[src/rtl/rs232_avm_bridge_if.sv]
// ============================================================================
// Module : rs232_avm_bridge_if
// Brief  : Avalon-MM slave port bundle for the RS-232 bridge.
// Rev    : 1.0  initial release
// ============================================================================
`default_nettype none

interface rs232_avm_bridge_if;
    logic [4:0]  avm_address;
    logic        avm_read;
    logic        avm_write;
    logic [31:0] avm_writedata;
    logic [31:0] avm_readdata;
    logic        avm_waitrequest;

    modport master (
        output avm_address, avm_read, avm_write, avm_writedata,
        input  avm_readdata, avm_waitrequest
    );

    modport slave (
        input  avm_address, avm_read, avm_write, avm_writedata,
        output avm_readdata, avm_waitrequest
    );
endinterface

`default_nettype wire

[src/rtl/rs232_avm_bridge.sv]
// ============================================================================
// Module : rs232_avm_bridge
// Brief  : Avalon-MM slave UART (8N1) with RX byte FIFO and TX holding register.
// Rev    : 1.0  initial release
// ============================================================================
`default_nettype none

module rs232_avm_bridge #(
    parameter int CLKS_PER_BIT  = 434,
    parameter int RX_FIFO_DEPTH = 4
) (
    input  wire                  avm_clk,
    input  wire                  avm_rst,
    rs232_avm_bridge_if.slave    avm,
    input  wire                  uart_rxd,
    output logic                 uart_txd
);

    localparam int c_half   = CLKS_PER_BIT / 2;
    localparam int c_cnt_w  = $clog2(CLKS_PER_BIT);
    localparam int c_ptr_w  = $clog2(RX_FIFO_DEPTH);
    localparam int c_fcnt_w = c_ptr_w + 1;
    localparam logic [c_cnt_w-1:0] c_bit_last  = c_cnt_w'(CLKS_PER_BIT - 1);
    localparam logic [c_cnt_w-1:0] c_half_last = c_cnt_w'(c_half - 1);

    typedef enum logic [1:0] {ST_IDLE, ST_START, ST_DATA, ST_STOP} uart_state_t;

    // ------------------------------------------------------------------
    // Bus handshake: one wait state per transfer, read wins over write
    // ------------------------------------------------------------------
    logic r_ack;
    logic w_req, w_rd_done, w_wr_done;
    logic w_sel_rx, w_sel_tx, w_sel_stat;
    logic w_unused_wdata;

    assign w_req      = avm.avm_read | avm.avm_write;
    assign w_rd_done  = avm.avm_read & r_ack;
    assign w_wr_done  = avm.avm_write & ~avm.avm_read & r_ack;
    assign w_sel_rx   = (avm.avm_address == 5'h00);
    assign w_sel_tx   = (avm.avm_address == 5'h04);
    assign w_sel_stat = (avm.avm_address == 5'h08);
    assign w_unused_wdata = ^avm.avm_writedata[31:8];
    assign avm.avm_waitrequest = w_req & ~r_ack;

    always_ff @(posedge avm_clk or posedge avm_rst) begin
        if (avm_rst) r_ack <= 1'b0;
        else         r_ack <= w_req & ~r_ack;
    end

    // ------------------------------------------------------------------
    // RX synchronizer and FSM
    // ------------------------------------------------------------------
    logic               r_rx_s1, r_rx_s2, r_rx_prev;
    uart_state_t        r_rx_state;
    logic [c_cnt_w-1:0] r_rx_cnt;
    logic [2:0]         r_rx_bits;
    logic [7:0]         r_rx_shift;
    logic               r_rx_valid, r_rx_ferr_set;

    always_ff @(posedge avm_clk or posedge avm_rst) begin
        if (avm_rst) begin
            r_rx_s1   <= 1'b1;
            r_rx_s2   <= 1'b1;
            r_rx_prev <= 1'b1;
        end else begin
            r_rx_s1   <= uart_rxd;
            r_rx_s2   <= r_rx_s1;
            r_rx_prev <= r_rx_s2;
        end
    end

    always_ff @(posedge avm_clk or posedge avm_rst) begin
        if (avm_rst) begin
            r_rx_state    <= ST_IDLE;
            r_rx_cnt      <= '0;
            r_rx_bits     <= '0;
            r_rx_shift    <= '0;
            r_rx_valid    <= 1'b0;
            r_rx_ferr_set <= 1'b0;
        end else begin
            r_rx_valid    <= 1'b0;
            r_rx_ferr_set <= 1'b0;
            case (r_rx_state)
                ST_IDLE: begin
                    r_rx_cnt  <= '0;
                    r_rx_bits <= '0;
                    if (r_rx_prev && !r_rx_s2) r_rx_state <= ST_START;
                end
                ST_START: begin
                    if (r_rx_cnt == c_half_last) begin
                        r_rx_cnt   <= '0;
                        r_rx_state <= r_rx_s2 ? ST_IDLE : ST_DATA;
                    end else begin
                        r_rx_cnt <= r_rx_cnt + c_cnt_w'(1);
                    end
                end
                ST_DATA: begin
                    if (r_rx_cnt == c_bit_last) begin
                        r_rx_cnt   <= '0;
                        r_rx_shift <= {r_rx_s2, r_rx_shift[7:1]};
                        r_rx_bits  <= r_rx_bits + 3'd1;
                        if (r_rx_bits == 3'd7) r_rx_state <= ST_STOP;
                    end else begin
                        r_rx_cnt <= r_rx_cnt + c_cnt_w'(1);
                    end
                end
                default: begin
                    if (r_rx_cnt == c_bit_last) begin
                        r_rx_cnt      <= '0;
                        r_rx_state    <= ST_IDLE;
                        r_rx_valid    <= r_rx_s2;
                        r_rx_ferr_set <= ~r_rx_s2;
                    end else begin
                        r_rx_cnt <= r_rx_cnt + c_cnt_w'(1);
                    end
                end
            endcase
        end
    end

    // ------------------------------------------------------------------
    // RX FIFO
    // ------------------------------------------------------------------
    logic [7:0]          r_fifo_mem [RX_FIFO_DEPTH];
    logic [c_ptr_w-1:0]  r_wr_ptr, r_rd_ptr;
    logic [c_fcnt_w-1:0] r_count;
    logic w_empty, w_full, w_pop, w_push;

    assign w_empty = (r_count == '0);
    assign w_full  = (r_count == c_fcnt_w'(RX_FIFO_DEPTH));
    assign w_pop   = w_rd_done & w_sel_rx & ~w_empty;
    // A pop in the same cycle frees the slot the incoming byte needs
    assign w_push  = r_rx_valid & (~w_full | w_pop);

    always_ff @(posedge avm_clk) begin
        if (w_push) r_fifo_mem[r_wr_ptr] <= r_rx_shift;
    end

    always_ff @(posedge avm_clk or posedge avm_rst) begin
        if (avm_rst) begin
            r_wr_ptr <= '0;
            r_rd_ptr <= '0;
            r_count  <= '0;
        end else begin
            if (w_push) r_wr_ptr <= r_wr_ptr + c_ptr_w'(1);
            if (w_pop)  r_rd_ptr <= r_rd_ptr + c_ptr_w'(1);
            case ({w_push, w_pop})
                2'b10:   r_count <= r_count + c_fcnt_w'(1);
                2'b01:   r_count <= r_count - c_fcnt_w'(1);
                default: r_count <= r_count;
            endcase
        end
    end

    // ------------------------------------------------------------------
    // Sticky flags and TX holding register
    // ------------------------------------------------------------------
    logic       r_rx_ovr, r_rx_ferr, r_tx_ovr;
    logic       r_hold_full;
    logic [7:0] r_hold_data;
    logic       w_stat_clr, w_tx_load, w_tx_take;

    assign w_stat_clr = w_rd_done & w_sel_stat;
    assign w_tx_load  = w_wr_done & w_sel_tx;

    always_ff @(posedge avm_clk or posedge avm_rst) begin
        if (avm_rst) begin
            r_rx_ovr    <= 1'b0;
            r_rx_ferr   <= 1'b0;
            r_tx_ovr    <= 1'b0;
            r_hold_full <= 1'b0;
            r_hold_data <= '0;
        end else begin
            r_rx_ovr  <= (r_rx_valid & ~w_push) | (r_rx_ovr & ~w_stat_clr);
            r_rx_ferr <= r_rx_ferr_set | (r_rx_ferr & ~w_stat_clr);
            r_tx_ovr  <= (w_tx_load & r_hold_full) | (r_tx_ovr & ~w_stat_clr);
            if (w_tx_load && !r_hold_full) begin
                r_hold_full <= 1'b1;
                r_hold_data <= avm.avm_writedata[7:0];
            end else if (w_tx_take) begin
                r_hold_full <= 1'b0;
            end
        end
    end

    always_comb begin
        avm.avm_readdata = '0;
        if (w_rd_done) begin
            if (w_sel_rx && !w_empty)
                avm.avm_readdata = {24'b0, r_fifo_mem[r_rd_ptr]};
            else if (w_sel_stat)
                avm.avm_readdata = {21'b0, r_tx_ovr, r_rx_ferr, r_rx_ovr,
                                    ~w_empty, ~r_hold_full, 6'b0};
        end
    end

    // ------------------------------------------------------------------
    // TX FSM
    // ------------------------------------------------------------------
    uart_state_t        r_tx_state;
    logic [c_cnt_w-1:0] r_tx_cnt;
    logic [2:0]         r_tx_bits;
    logic [7:0]         r_tx_shift;

    // Taking at the last stop-bit cycle chains frames with no idle gap
    assign w_tx_take = r_hold_full &
                       ((r_tx_state == ST_IDLE) ||
                        (r_tx_state == ST_STOP && r_tx_cnt == c_bit_last));

    always_ff @(posedge avm_clk or posedge avm_rst) begin
        if (avm_rst) begin
            r_tx_state <= ST_IDLE;
            r_tx_cnt   <= '0;
            r_tx_bits  <= '0;
            r_tx_shift <= '0;
            uart_txd   <= 1'b1;
        end else if (w_tx_take) begin
            r_tx_state <= ST_START;
            r_tx_cnt   <= '0;
            r_tx_bits  <= '0;
            r_tx_shift <= r_hold_data;
            uart_txd   <= 1'b0;
        end else if (r_tx_state == ST_IDLE) begin
            r_tx_cnt <= '0;
            uart_txd <= 1'b1;
        end else if (r_tx_cnt != c_bit_last) begin
            r_tx_cnt <= r_tx_cnt + c_cnt_w'(1);
        end else begin
            r_tx_cnt <= '0;
            case (r_tx_state)
                ST_START: begin
                    r_tx_state <= ST_DATA;
                    uart_txd   <= r_tx_shift[0];
                    r_tx_shift <= {1'b0, r_tx_shift[7:1]};
                end
                ST_DATA: begin
                    if (r_tx_bits == 3'd7) begin
                        r_tx_state <= ST_STOP;
                        uart_txd   <= 1'b1;
                    end else begin
                        r_tx_bits  <= r_tx_bits + 3'd1;
                        uart_txd   <= r_tx_shift[0];
                        r_tx_shift <= {1'b0, r_tx_shift[7:1]};
                    end
                end
                default: begin
                    r_tx_state <= ST_IDLE;
                    uart_txd   <= 1'b1;
                end
            endcase
        end
    end

endmodule

`default_nettype wire

[src/flat_wrapper.sv]
// flat-port wrapper written by rule: the top's interface ports become plain ports
module rs232_avm_bridge_flat 
#(
    parameter int CLKS_PER_BIT  = 434,
    parameter int RX_FIFO_DEPTH = 4
)
  (avm_clk, avm_rst, uart_rxd, uart_txd, avm_avm_address, avm_avm_read, avm_avm_write, avm_avm_writedata, avm_avm_readdata, avm_avm_waitrequest);
  rs232_avm_bridge_if avm_i ();
  input  wire avm_clk;
  input  wire avm_rst;
  input  wire uart_rxd;
  output logic uart_txd;
  input wire logic [$bits(avm_i.avm_address)-1:0] avm_avm_address;
  input wire logic [$bits(avm_i.avm_read)-1:0] avm_avm_read;
  input wire logic [$bits(avm_i.avm_write)-1:0] avm_avm_write;
  input wire logic [$bits(avm_i.avm_writedata)-1:0] avm_avm_writedata;
  output wire logic [$bits(avm_i.avm_readdata)-1:0] avm_avm_readdata;
  output wire logic [$bits(avm_i.avm_waitrequest)-1:0] avm_avm_waitrequest;
  assign avm_i.avm_address = avm_avm_address;
  assign avm_i.avm_read = avm_avm_read;
  assign avm_i.avm_write = avm_avm_write;
  assign avm_i.avm_writedata = avm_avm_writedata;
  assign avm_avm_readdata = avm_i.avm_readdata;
  assign avm_avm_waitrequest = avm_i.avm_waitrequest;
  rs232_avm_bridge #(.CLKS_PER_BIT(CLKS_PER_BIT), .RX_FIFO_DEPTH(RX_FIFO_DEPTH)) u_core (.avm_clk(avm_clk), .avm_rst(avm_rst), .avm(avm_i), .uart_rxd(uart_rxd), .uart_txd(uart_txd));
endmodule
[config.mk]
export PLATFORM = ihp-sg13g2
export DESIGN_NAME = rs232_avm_bridge_flat
export DESIGN_NICKNAME = d
export VERILOG_FILES = /design/src/rtl/rs232_avm_bridge_if.sv /design/src/rtl/rs232_avm_bridge.sv /design/src/flat_wrapper.sv
export SDC_FILE = /design/constraint.sdc
export NUM_CORES = 1
export LEC_CHECK = 0
export BUFFER_PORTS_ARGS = -buffer_cell sg13g2_buf_2
export CAP_MARGIN = 20
export CORE_ASPECT_RATIO = 1.75
export CORE_MARGIN = 30
export CORE_UTILIZATION = 54
export DETAILED_ROUTE_END_ITERATION = 8
export HOLD_SLACK_MARGIN = 0.15
export PLACE_DENSITY = 0.88
export SLEW_MARGIN = 30
export SYNTH_ARGS = -nofsm -noshare
export SYNTH_HDL_FRONTEND = slang
export SYNTH_SLANG_ARGS = --single-unit
[constraint.sdc]
create_clock -name avm_clk -period 2.8 [get_ports avm_clk]
set_input_delay 0.14 -clock avm_clk [delete_from_list [all_inputs] [get_ports avm_clk]]
set_output_delay 0.14 -clock avm_clk [all_outputs]
set_load 0.005 [all_outputs]
# Word level (Yosys, flattened, before mapping)
# Memories as Yosys holds them, arrays and structs flattened.
# Index checks and enable logic that the tools add are counted.
[op_classes]
mul = 0
div = 0
muxes = 47
n_addsub = 8
n_lt_le_gt_ge = 0
n_shift = 0
n_reduce_logical = 25
n_eq_ne = 26
bitwise_logic = 28
[op_table]
columns = ["op", "count"]
rows = [
  ["$mux W32", 2],
  ["$mux W9", 5],
  ["$mux W8", 4],
  ["$mux W2", 10],
  ["$add A9 B1 Y9 const B", 2],
  ["$eq A9 B9 Y1 const B", 2],
  ["$mux W3", 6],
  ["$pmux W9 S2", 1],
  ["$pmux W8 S2", 1],
  ["$and A1 B1 Y1", 15],
  ["$ne A2 B1 Y1 const B", 7],
  ["$mux W1", 12],
  ["$pmux W3 S2", 2],
  ["$mux W11", 1],
  ["$add A3 B1 Y3 const B", 3],
  ["$eq A3 B3 Y1 const B", 3],
  ["$eq A9 B8 Y1 const B", 1],
  ["$ne A9 B9 Y1 const B", 1],
  ["$eq A2 B2 Y1 const B", 4],
  ["$not A1 Y1", 8],
  ["$reduce_and A4 Y1", 2],
  ["$reduce_bool A2 Y1", 4],
  ["$eq A2 B1 Y1 const B", 3],
  ["$ne A3 B1 Y1 const B", 2],
  ["20 further kinds", 33],
]
[totals]
ramBits = 32
latchBits = 0
in_bits = 42
register_bits = 70
rom_bits = 0
wordCells = 158
memories = 1
out_inout_bits = 34
[mem_list]
columns = ["name", "depth", "word_bits", "rd", "rd_clocked_by_memory_dff", "wr", "line_no", "rtl"]
rows = [
  ["u_core.r_fifo_mem", 4, 8, 1, 0, 1, "rs232_avm_bridge.sv:124", "logic [7:0] r_fifo_mem [RX_FIFO_DEPTH];"],
]

# Logic depth before layout (Yosys ltp)
# Gate-level depths: netlist of run 1.
[logic_depth]
depth_word = 8
mapped_depth = 8
depth_no_buf = 5

# Worst setup path after synthesis of run 1
# OpenSTA, ideal clock, no wires.
[synth_path]
kind = "reg-to-reg"
from = "register u_core.r_tx_cnt[0]"
to = "register u_core.r_tx_shift[0]"
n_path_buf = 3
period_less_slack_ps = 1303
stages_incl_launch_ff = 9
arrival_time_ps = 1182
required_time_ps = 2678
setup_slack_ps = 1497
setup_ps = 122
cell_sequence = "dfrbpq_1 buf_2 nand2_2 or4_1 buf_2 o21ai_1 buf_2 mux2_1 mux2_1"
[synth_between]
elab_chain_len = 6
word_cells_on_any_way = 11
cone_classes = "5 x eq/ne; 1 x mux; 1 x bitwise; 4 x reduce/logical"
[synth_rtl]
columns = ["element", "line_no", "rtl"]
rows = [
  ["from (decl)", "rs232_avm_bridge.sv:201", "logic [c_cnt_w-1:0] r_tx_cnt;"],
  ["from (signal assigned)", "rs232_avm_bridge.sv:227", "r_tx_cnt <= r_tx_cnt + c_cnt_w'(1);"],
  ["$eq A9 B9 Y1", "rs232_avm_bridge.sv:208", "(r_tx_state == ST_STOP && r_tx_cnt == c_bit_last));"],
  ["$logic_and A1 B1 Y1", "rs232_avm_bridge.sv:208", ""],
  ["$logic_or A1 B1 Y1", "rs232_avm_bridge.sv:207", "((r_tx_state == ST_IDLE) ||"],
  ["$and A1 B1 Y1", "rs232_avm_bridge.sv:206", "assign w_tx_take = r_hold_full &"],
  ["$ne A3 B2 Y1 (no line), or another cell as far along", "-", ""],
  ["$reduce_and A4 Y1 (no line)", "-", ""],
  ["to (signal assigned)", "rs232_avm_bridge.sv:221", "r_tx_shift <= r_hold_data;"],
  ["to (signal assigned)", "rs232_avm_bridge.sv:234", "r_tx_shift <= {1'b0, r_tx_shift[7:1]};"],
  ["to (signal assigned)", "rs232_avm_bridge.sv:243", "r_tx_shift <= {1'b0, r_tx_shift[7:1]};"],
  ["to (decl)", "rs232_avm_bridge.sv:203", "logic [7:0] r_tx_shift;"],
]
# Parallel ways exist; a longest one is shown, timed or not.
# A chain may end at the register's enable or synchronous reset.

# Worst setup path after layout of run 1
[layout_path]
from = "input avm_avm_address[2]"
to = "memory u_core.r_fifo_mem[1][5]"
[layout_between]
elab_chain_len = 7
[layout_rtl]
columns = ["element", "line_no", "rtl"]
rows = [
  ["from (decl)", "flat_wrapper.sv:13", "input wire logic [$bits(avm_i.avm_address)-1:0] avm_avm_address;"],
  ["$logic_not A5 Y1", "rs232_avm_bridge.sv:39", "assign w_sel_rx = (avm.avm_address == 5'h00);"],
  ["$and A1 B1 Y1 (2 in series)", "rs232_avm_bridge.sv:131", "assign w_pop = w_rd_done & w_sel_rx & ~w_empty;"],
  ["$or A1 B1 Y1", "rs232_avm_bridge.sv:133", "assign w_push = r_rx_valid & (~w_full | w_pop);"],
  ["$and A1 B1 Y1", "rs232_avm_bridge.sv:133", ""],
  ["$mux W1", "rs232_avm_bridge.sv:136", "if (w_push) r_fifo_mem[r_wr_ptr] <= r_rx_shift;"],
  ["$mux W1 (implied by the code)", "rs232_avm_bridge.sv:136", ""],
  ["to (decl)", "rs232_avm_bridge.sv:124", ""],
]
# Every way passes these cells.

==> results of run 1 <==
-- cells in the final DEF (no fill, tap or decap), drive strengths merged, types with 13 or more instances in the layout --
cell | netlist | final
buf | 44 | 66
nand3 | 13 | 13
o21ai | 17 | 17
inv | 20 | 30
nand2 | 23 | 23
tielo | 1 | 21
and2 | 20 | 20
dfrbpq | 102 | 102
tiehi | 1 | 32
nor2 | 33 | 33
mux2 | 67 | 67
-- worst max-delay path, cell delays in order --
cell	delay, ps
dlygate4sd3_1	360
buf_2	90
nand2b_1	120
nor4_2	360
o21ai_1	210
nor2_1	480
mux2_1	270
-- how the worst min path moves through the flow --
stage / from / cells after the start / slack, ps / endpoint
2_1_floorplan: u_core.r_rx_s1$_DFF_PP1_ / 0 / 180 / u_core.r_rx_s2$_DFF_PP1_
3_3_place_gp: u_core.r_rx_s1$_DFF_PP1_ / 0 / 180 / u_core.r_rx_s2$_DFF_PP1_
3_5_place_dp: u_core.r_rx_s1$_DFF_PP1_ / 0 / 180 / u_core.r_rx_s2$_DFF_PP1_
4_1_cts: avm_rst / 2 / 170 / u_core.r_count[1]$_DFFE_PP0P_
5_1_grt: u_core.r_rx_s1$_DFF_PP1_ / 0 / 200 / u_core.r_rx_s2$_DFF_PP1_
6_report: avm_rst / 2 / 190 / u_core.r_count[1]$_DFFE_PP0P_
-- logic make-up after synthesis --
| kind of cell | synth area share (%) |
|---|---|
| simple gates | 13.7 |
| flops | 56.3 |
| mux | 17.1 |
| buf+inv | 5.09 |
| compound gates | 4.00 |
| xor+xnor | 3.60 |
| other cells | 0.164 |
-- state kept, by name (all words and copies together) (netlist names), 2 cells and up --
register	flops
u_core.r_rx_state	2
u_core.r_rx_shift	8
u_core.r_rd_ptr	2
u_core.r_count	3
u_core.r_fifo_mem	32
u_core.r_rx_cnt	9
u_core.r_tx_bits	3
u_core.r_tx_shift	8
u_core.r_hold_data	8
u_core.r_wr_ptr	2
u_core.r_rx_bits	3
u_core.r_tx_state	2
u_core.r_tx_cnt	9
-- area by class of cell --
class	instances	area share, %
flip-flops and latches	102	48.5
repair buffers	61	5.88
tie cells	53	3.73
clock buffers	17	7.27
inverters	20	1.06
clock inverters	10	0.528
multi-input cells	264	33.1
-- synthesized netlist by cell type (6+ instances only) --
master    count
nor2_1       33
mux4_1        8
o21ai_1      17
nand2b_1     10
a21oi_1       6
nand2_1      22
nand3_1      13
inv_1        20
dfrbpq_1    102
xnor2_1      10
a22oi_1       6
and2_1       20
nor3_1        7
buf_1        37
mux2_1       67
xor2_1       12
-- where the power goes --
part	internal (mW)	switching (mW)	total (mW)
logic	0.0886	0.110	0.198
registers	2.06	0.0439	2.10
clock network	0.865	0.421	1.29
total	3.01	0.575	3.59
-- layer usage --
metal   part of all wire (%)  vias to the layer above  routed length, um
Metal2                    54                     1512               7920
Metal3                    42                       95               6110
Metal1                     -                     1674                  -
Metal4                   4.4                        2                641
Metal5                  0.11                        -                 16
-- repair_timing --
action / in CTS / in global routing
hold buffers: 12 / 0
endpoints found under the setup margin: 0 / 0
endpoints found under the hold margin: 11 / 0
==> results.sh, run 1 <==
export IMPL_drc=0
export IMPL_root_buffer="buf_8"
export IMPL_post_cts_resized=0
export IMPL_tns_ps=0
export IMPL_fillers=710
export IMPL_setup_violations_final=0
export IMPL_design_area_sq_um=10300
export IMPL_portBuffers=30
export IMPL_synthTopCellsByArea="dfrbpq_1 (56%), mux2_1 (14%), mux4_1 (3.4%)"
export IMPL_vdd_drop_max_mv=2.29
export IMPL_post_drt_wl_per_cell_um=27.9
export IMPL_grt_max_degree=17
export IMPL_startpoint="avm_avm_address[2]"
export IMPL_die_width_um=157
export IMPL_arrival_ps=2040
export IMPL_end_kind="register"
export IMPL_grt_usage_pct=5.84
export IMPL_tap_cells=0
export IMPL_synth_avg_cell_area_sq_um=20.5
export IMPL_cts_clk_slew_worst_paths_ps=30
export IMPL_seq_area_sq_um=5000
export IMPL_drv_cap=0
export IMPL_netlist_area_sq_um=8870
export IMPL_worstMarginPinSlew_ps=770
export IMPL_grt_pass1_vias=3460
export IMPL_numCtsBuffers=17
export IMPL_total_power_mw=3.59
export IMPL_worstSkewPairLatency_ps=300
export IMPL_yosysSeqAreaShare_pct=56.3
export IMPL_finalHoldViolations=0
export IMPL_grt_busiest_layer="Metal2"
export IMPL_numClockSinks=102
export IMPL_vias=3283
export IMPL_r2r_end="u_core.r_fifo_mem[1][5]$_DFFE_PP_"
export IMPL_yosysTopAreaCellShare_pct=56.3
export IMPL_grt_util_metal2_pct=15.4
export IMPL_fmax_mhz=536
export IMPL_drt_pass1_iter_count=4
export IMPL_worst_path_max_fanout=8
export IMPL_die_area_sq_um=36000
export IMPL_ys_seq_elements=102
export IMPL_core_area_sq_um=16000
export IMPL_ios=76
export IMPL_period_minus_slack_ps=1870
export IMPL_powerDensity_nw_per_um2=348
export IMPL_crit_path_start_kind="input pin"
export IMPL_final_cells=527
export IMPL_initial_utilization_pct=55.3
export IMPL_row_count=44
export IMPL_drtIter0Drc=170
export IMPL_grt_overflow_total=0
export IMPL_rrSetupSlack_ps=1020
export IMPL_pre_cts_slack_ps=945
export IMPL_cts_tree="built"
export IMPL_totalWireLength_mm=14.7
export IMPL_antenna_found_initial=0
export IMPL_hp_class="in -> async"
export IMPL_rr_startpoint="u_core.r_ack$_DFF_PP0_"
export IMPL_drv_fanout=1
export IMPL_vias_per_cell=6.23
export IMPL_fin_nets=561
export IMPL_cts_htree_levels=4
export IMPL_dp_hpwl_mm=10.9
export IMPL_gp_congestion=0.536
export IMPL_multi_input_area_sq_um=3410
export IMPL_fin_util_pct=64.3
export IMPL_dp_cells=488
export IMPL_p_leak_nw=434
export IMPL_cts_setup_buffers=0
export IMPL_layout_drive_gt1_share_pct=10.1
export IMPL_required_ps=2970
export IMPL_grt_pass1_wl_mm=23.2
export IMPL_placed_area_sq_um=9310
export IMPL_yosys_warnings=1
export IMPL_report_final_slew_viol_count=0
export IMPL_area_growth_pct=16.2
export IMPL_use_metal3_pct=8.43
export IMPL_finalClockSkew_ps=10.5
export IMPL_fin_ws_ps=933
export IMPL_fp_dieH_um=230
export IMPL_antennaDiodeCount=0
export IMPL_synthFlopType="dfrbpq_1"
export IMPL_violations="max-fanout violations"
export IMPL_rsz0062_at_grt="false"
export IMPL_reg2reg_depth=5
export IMPL_critPathKind="in -> reg"
export IMPL_synth_area_leader_cell="dfrbpq_1"
export IMPL_crit_path_end="u_core.r_fifo_mem[1][5]$_DFFE_PP_"
export IMPL_ys_types=34
export IMPL_status="finished with violations"
export IMPL_synth_cells=432
export IMPL_cts_path_max_buffers=2
export IMPL_hold_ws_ps=188
export IMPL_slew_headroom_pct=69.3
export IMPL_grtUsagemetal4_pct=0.343
export IMPL_min_period_over_period_pct=66.7
export IMPL_ant_nets=0
(Power assumes the default switching activity.)
==> run 2: changes to the inputs <==
ABC_AREA = 1   (was default)
CORE_UTILIZATION = 52   (was 54)
clock period = 1.6 ns   (was 2.8 ns; I/O delays follow)
==> results.sh, run 2 <==
export IMPL_row_count=46
export IMPL_ys_seq_elements=102
export IMPL_drtIter0Drc=218
export IMPL_grt_overflow_total=0
export IMPL_required_ps=1520
export IMPL_top_register="u_core.r_fifo_mem"
export IMPL_worstSkewPairLatency_ps=300
export IMPL_area_growth_pct=17.2
export IMPL_drt_pass1_iter_count=4
export IMPL_setup_violations_final=0
export IMPL_die_width_um=161
export IMPL_antenna_found_initial=0
export IMPL_synth_simple_gate_area_share_pct=26.6
export IMPL_period_minus_slack_ps=1440
export IMPL_synthMuxAreaShare_pct=2.73
export IMPL_initial_utilization_pct=53.2
export IMPL_yosys_warnings=1
export IMPL_path_buf_inv=4
export IMPL_netlist_area_sq_um=9290
export IMPL_synth_comb_area_leader="simple AND/OR/NAND/NOR gates"
export IMPL_fin_nets=738
export IMPL_synthFlopType="dfrbpq_1"
export IMPL_violations="max-fanout violations"
export IMPL_path_cells="dlygate4sd3_1 -> buf_2 -> nor2_2 -> nand2_2 -> nor2_2 -> nand2_2 -> buf_2 -> nor2_2 -> a22oi_1 -> o21ai_1 -> buf_2"
export IMPL_numClockSinks=102
export IMPL_core_area_sq_um=17400
export IMPL_p_int_mw=5.27
export IMPL_yosysTopAreaCellShare_pct=53.8
export IMPL_grt_max_degree=17
export IMPL_final_cell_mix="nand2_1 (107), dfrbpq_1 (102), inv_1 (65)"
export IMPL_yosysSeqAreaShare_pct=53.8
export IMPL_startpoint="avm_avm_address[4]"
export IMPL_synth_area_leader_cell="dfrbpq_1"
export IMPL_powerDensity_nw_per_um2=582
export IMPL_vias_per_cell=5.77
export IMPL_ys_types=35
export IMPL_drv_fanout=1
export IMPL_antennaDiodeCount=0
export IMPL_report_final_slew_viol_count=0
export IMPL_p_leak_nw=483
export IMPL_synthTopCellsByArea="dfrbpq_1 (54%), nand2_1 (8.4%), nand2_2 (4.6%)"
export IMPL_portBuffers=30
export IMPL_synth_cells=584
export IMPL_final_cells=704
export IMPL_grt_pass1_vias=4113
export IMPL_vdd_drop_max_mv=6.46
export IMPL_synth_compound_area_share_pct=7.40
export IMPL_dp_cells=660
export IMPL_rr_startpoint="u_core.r_rx_cnt[3]$_DFF_PP0_"
export IMPL_vias=4064
export IMPL_status="finished with violations"
export IMPL_rsz0062_at_grt="false"
export IMPL_slew_headroom_pct=86.5
export IMPL_worst_path_max_fanout=8
export IMPL_grt_pass1_wl_mm=26.7
export IMPL_ios=76
export IMPL_layout_drive_gt1_share_pct=15.8
export IMPL_root_buffer="buf_8"
export IMPL_crit_path_start_kind="input pin"
export IMPL_cts_tree="built"
export IMPL_tap_cells=0
export IMPL_combPwrFrac_pct=6.9
export IMPL_cts_clk_slew_worst_paths_ps=30
export IMPL_arrival_ps=1360
export IMPL_drc=0
export IMPL_synth_xor_area_share_pct=1.56
export IMPL_hp_class="reg -> reg"
export IMPL_crit_family="buffers and inverters"
export IMPL_reg_top3="u_core.r_fifo_mem (32), u_core.r_rx_cnt (9), u_core.r_tx_cnt (9)"
export IMPL_p_seq_share_pct=57.6
export IMPL_power_frac_clock_pct=35.5
export IMPL_slowest_stage="dlygate4sd3_1"
export IMPL_hold_start="u_core.r_rx_s1$_DFF_PP1_"
export IMPL_placed_area_sq_um=9800
export IMPL_numCtsBuffers=17
export IMPL_design_area_sq_um=10900
export IMPL_post_drt_wl_per_cell_um=23.5
export IMPL_synth_most_common_cell="nand2_1"
export IMPL_p_sw_mw=1.07
export IMPL_finalHoldViolations=0
export IMPL_synth_avg_cell_area_sq_um=15.9
export IMPL_totalWireLength_mm=16.5
export IMPL_end_kind="output port"
export IMPL_dp_hpwl_mm=12.7
export IMPL_grt_usage_pct=6.19
export IMPL_die_area_sq_um=38100
export IMPL_cts_htree_levels=4
export IMPL_min_period_over_period_pct=89.8
export IMPL_final_common_cell="nand2_1"
export IMPL_worst_path_largest_cell_delay_ps=360
export IMPL_worstMarginPinSlew_ps=338
export IMPL_drv_cap=0
export IMPL_synthTopCellsByCount="nand2_1 (107), dfrbpq_1 (102), inv_1 (55)"
export IMPL_largest_reg_flops=32
export IMPL_ant_nets=0
export IMPL_finalClockSkew_ps=4.77
export IMPL_tns_ps=0
export IMPL_fp_dieH_um=237
export IMPL_swShare_pct=16.9
export IMPL_critPathKind="in -> out"
export IMPL_cts_path_max_buffers=2
export IMPL_fmax_mhz=696
export IMPL_hold_ws_ps=196
export IMPL_gp_congestion=0.537
[run 2: cell count changes after synthesis, moves of 19 or more]
cell	before	now
o21ai_1	17	45
nand2_1	22	107
inv_1	20	55
a21oi_1	6	25
nand2_2	1	39
mux2_1	67	14
[run 2: power groups by stage]
stage          registers [mW]  logic, mW  clock network (mW)
6_report                 3.65      0.440                2.25
5_1_grt                  3.66      0.490                2.38
4_1_cts                  3.65      0.429                2.28
3_5_place_dp             3.68      0.396                   0
3_3_place_gp             3.67      0.380                   0
2_1_floorplan            3.65      0.315                   0
[run 2: final cells by class]
class / instances / area (sq um)
Fill cell: 838 / 6560
Sequential cell: 102 / 5000
Multi-Input combinational cell: 381 / 3570
Timing Repair Buffer: 83 / 807
Clock buffer: 17 / 749
Tie cell: 53 / 385
Inverter: 58 / 325
Clock inverter: 10 / 54.4
[run 2: logic make-up after synthesis]
kind of cell           Yosys count
flip-flops                     102
buffers and inverters           99
AO/OA/AOI/OAI                   74
AND/OR/NAND/NOR                283
XOR/XNOR                        10
other                            2
multiplexers                    14
[run 2: worst paths after layout]
path                                                    endpoint  slack (ps)  cells after the start
worst max-delay path                         avm_avm_readdata[6]         160                     11
worst min-delay path                    u_core.r_rx_s2$_DFF_PP1_         200                      0
worst max register to register  u_core.r_rx_shift[1]$_DFFE_PP0P_         180                      6
worst min register to register          u_core.r_rx_s2$_DFF_PP1_         200                      0
max in group asynchronous       u_core.r_tx_shift[1]$_DFFE_PP0P_         590                      5
min in group asynchronous             u_core.r_rx_ferr$_DFF_PP0_         530                      3
[run 2: timing repair]
action                                  4_1_cts  5_1_grt
setup buffers                                 0        1
hold buffers                                 17        0
endpoints found under the setup margin        0        3
endpoints found under the hold margin        14        0
resized for setup                             0        3
[run 2: stage by stage]
stage | total power, mW | util, % | setup slack (ps)
3_5_place_dp | 4.07 | 56.2 | 242
5_1_grt | 6.53 | 62.4 | 51.6
3_3_place_gp | 4.05 | 56.2 | 278
4_1_cts | 6.36 | 62.4 | 27.2
2_1_floorplan | 3.97 | - | 91.1
6_report | 6.34 | 62.4 | 163
[run 2: per-layer routing]
layer / vias up / wire, um / track usage, %
Metal5: - / 0 / 0
Metal4: 0 / 581 / 0.180
Metal3: 91 / 6380 / 8.33
Metal2: 1842 / 9580 / 17.4
Metal1: 2131 / - / -
[run 2: worst register-to-register path, delay by kind of cell, from the launching register on]
kind	cells	stage delay, ps
compound gates	1	110
buf+inv	2	270
flops	1	190
simple gates	3	710
==> run 3: changes to the inputs <==
CORE_UTILIZATION = 54   (was 52)
clock period = 1.67 ns   (was 1.6 ns; I/O delays follow)
==> results.sh, run 3 (synthesized netlist as in run 2, its figures left out) <==
export IMPL_antennaDiodeCount=0
export IMPL_grt_pass1_vias=4099
export IMPL_fp_dieH_um=233
export IMPL_gp_congestion=0.544
export IMPL_arrival_ps=1760
export IMPL_grt_pass1_wl_mm=26.3
export IMPL_grt_overflow_total=0
export IMPL_dp_hpwl_mm=12.6
export IMPL_totalWireLength_mm=16.8
export IMPL_hp_class="in -> reg"
export IMPL_p_leak_nw=441
export IMPL_min_period_over_period_pct=94.9
export IMPL_worst_path_max_fanout=2
export IMPL_fmax_mhz=631
export IMPL_setup_violations_final=0
export IMPL_total_power_mw=6.07
export IMPL_core_area_sq_um=16800
export IMPL_portBuffers=30
export IMPL_rr_startpoint="u_core.r_ack$_DFF_PP0_"
export IMPL_row_count=45
export IMPL_die_area_sq_um=37200
export IMPL_ant_nets=0
export IMPL_drv_cap=0
export IMPL_numCtsBuffers=17
export IMPL_vdd_drop_max_mv=7.14
export IMPL_placed_area_sq_um=9800
export IMPL_wl_metal2_mm=9.35
export IMPL_finalHoldViolations=0
export IMPL_cts_setup_buffers=0
export IMPL_antenna_found_initial=0
export IMPL_startpoint="avm_avm_address[1]"
export IMPL_post_drt_wl_per_cell_um=24.0
export IMPL_cts_clk_slew_worst_paths_ps=30
export IMPL_rrSetupSlack_ps=170
export IMPL_reg2reg_depth=6
export IMPL_tap_cells=0
export IMPL_r2r_end="u_core.r_tx_ovr$_DFF_PP0_"
export IMPL_worstMarginPinSlew_ps=339
export IMPL_tns_ps=0
export IMPL_slew_headroom_pct=86.5
export IMPL_hold_start="avm_avm_address[2]"
export IMPL_cts_htree_levels=4
export IMPL_grt_max_degree=17
export IMPL_drtIter0Drc=292
export IMPL_period_minus_slack_ps=1580
export IMPL_final_cell_mix="nand2_1 (107), dfrbpq_1 (102), inv_1 (65)"
export IMPL_status="finished with violations"
export IMPL_grt_usage_pct=6.19
export IMPL_area_growth_pct=17.4
export IMPL_fin_ws_ps=85.7
export IMPL_violations="max-fanout violations"
export IMPL_report_final_slew_viol_count=0
export IMPL_largest_reg_flops=32
export IMPL_vias=4148
export IMPL_fin_nets=736
export IMPL_critPathKind="in -> reg"
export IMPL_die_width_um=159
export IMPL_initial_utilization_pct=55.2
export IMPL_crit_path_end="u_core.r_tx_ovr$_DFF_PP0_"
export IMPL_rsz0062_at_grt="false"
export IMPL_cts_tree="built"
export IMPL_design_area_sq_um=10900
export IMPL_required_ps=1850
export IMPL_vias_per_cell=5.91
export IMPL_end_kind="register"
export IMPL_hold_ws_ps=187
export IMPL_worstSkewPairLatency_ps=300
export IMPL_crit_path_start_kind="input pin"
export IMPL_wl_metal3_mm=6.47
export IMPL_root_buffer="buf_8"
export IMPL_layout_drive_gt1_share_pct=15.7
export IMPL_drv_fanout=1
export IMPL_reg_top3="u_core.r_fifo_mem (32), u_core.r_rx_cnt (9), u_core.r_tx_cnt (9)"
export IMPL_cts_path_max_buffers=2
export IMPL_ios=76
export IMPL_finalClockSkew_ps=7.09
export IMPL_numClockSinks=102
export IMPL_metal4_length_um=998
export IMPL_drt_pass1_iter_count=4
export IMPL_final_common_cell="nand2_1"
export IMPL_powerDensity_nw_per_um2=557
export IMPL_pre_cts_slack_ps=251
export IMPL_top_register="u_core.r_fifo_mem"
export IMPL_drc=0
==> run 3: cell count changes in the layout (fill, tap and decap cells not counted) <==
cell           before  now
buf_1              34   31
buf_2              33   30
buf_4               0    1
buf_8               1    2
dlygate4sd3_1      16   18
==> run 3: layout make-up <==
class                           instances  area, sq um
Timing Repair Buffer                   81          829
Tie cell                               53          385
Inverter                               58          325
Clock buffer                           17          749
Multi-Input combinational cell        381         3570
Fill cell                             805         5910
Sequential cell                       102         5000
Clock inverter                         10         54.4
==> run 3: worst min path at each step <==
stage | slack (ps) | cells past startpoint | endpoint
finish | 190 | 5 | u_core.r_hold_data[0]$_DFFE_PP0P_
global route | 180 | 5 | u_core.r_hold_data[7]$_DFFE_PP0P_
CTS | 160 | 4 | u_core.r_hold_data[0]$_DFFE_PP0P_
detailed placement | 190 | 0 | u_core.r_rx_s2$_DFF_PP1_
global placement | 190 | 0 | u_core.r_rx_s2$_DFF_PP1_
floorplan | 130 | 1 | u_core.r_rx_s1$_DFF_PP1_
==> run 3: where the power goes <==
| part | total [mW] | switching, mW | internal (mW) |
|---|---|---|---|
| clock network | 2.15 | 0.700 | 1.45 |
| registers | 3.50 | 0.0756 | 3.42 |
| logic | 0.423 | 0.248 | 0.174 |
==> run 3: worst max-delay path, stage by stage <==
cell and delay [ps]:
dlygate4sd3_1 360, buf_2 80, nor2_2 70, nand3_1 110, nor4_2 140, dlygate4sd3_1 420, nand2_1 60, o21ai_1 50
dlygate4sd3_1 390
==> run 3: timing repair <==
item	CTS	global route
hold buffers	17	1
setup endpoints to repair	0	3
gates resized for setup	0	2
endpoints found under the hold margin	13	2
==> run 3: stage by stage <==
stage	util [%]	instances
after floorplan	-	635
after global placement	58.2	657
after detailed placement	58.2	657
after CTS	64.7	701
after global routing	64.9	702
final	64.9	702
==> run 3: metal layers <==
layer | share of wire (%) | GRT usage (%) | up-vias
Metal4 | 5.9 | 0.327 | 0
Metal5 | 0 | 0 | -
Metal1 | - | - | 2135
Metal2 | 56 | 16.8 | 1845
Metal3 | 38 | 8.63 | 168
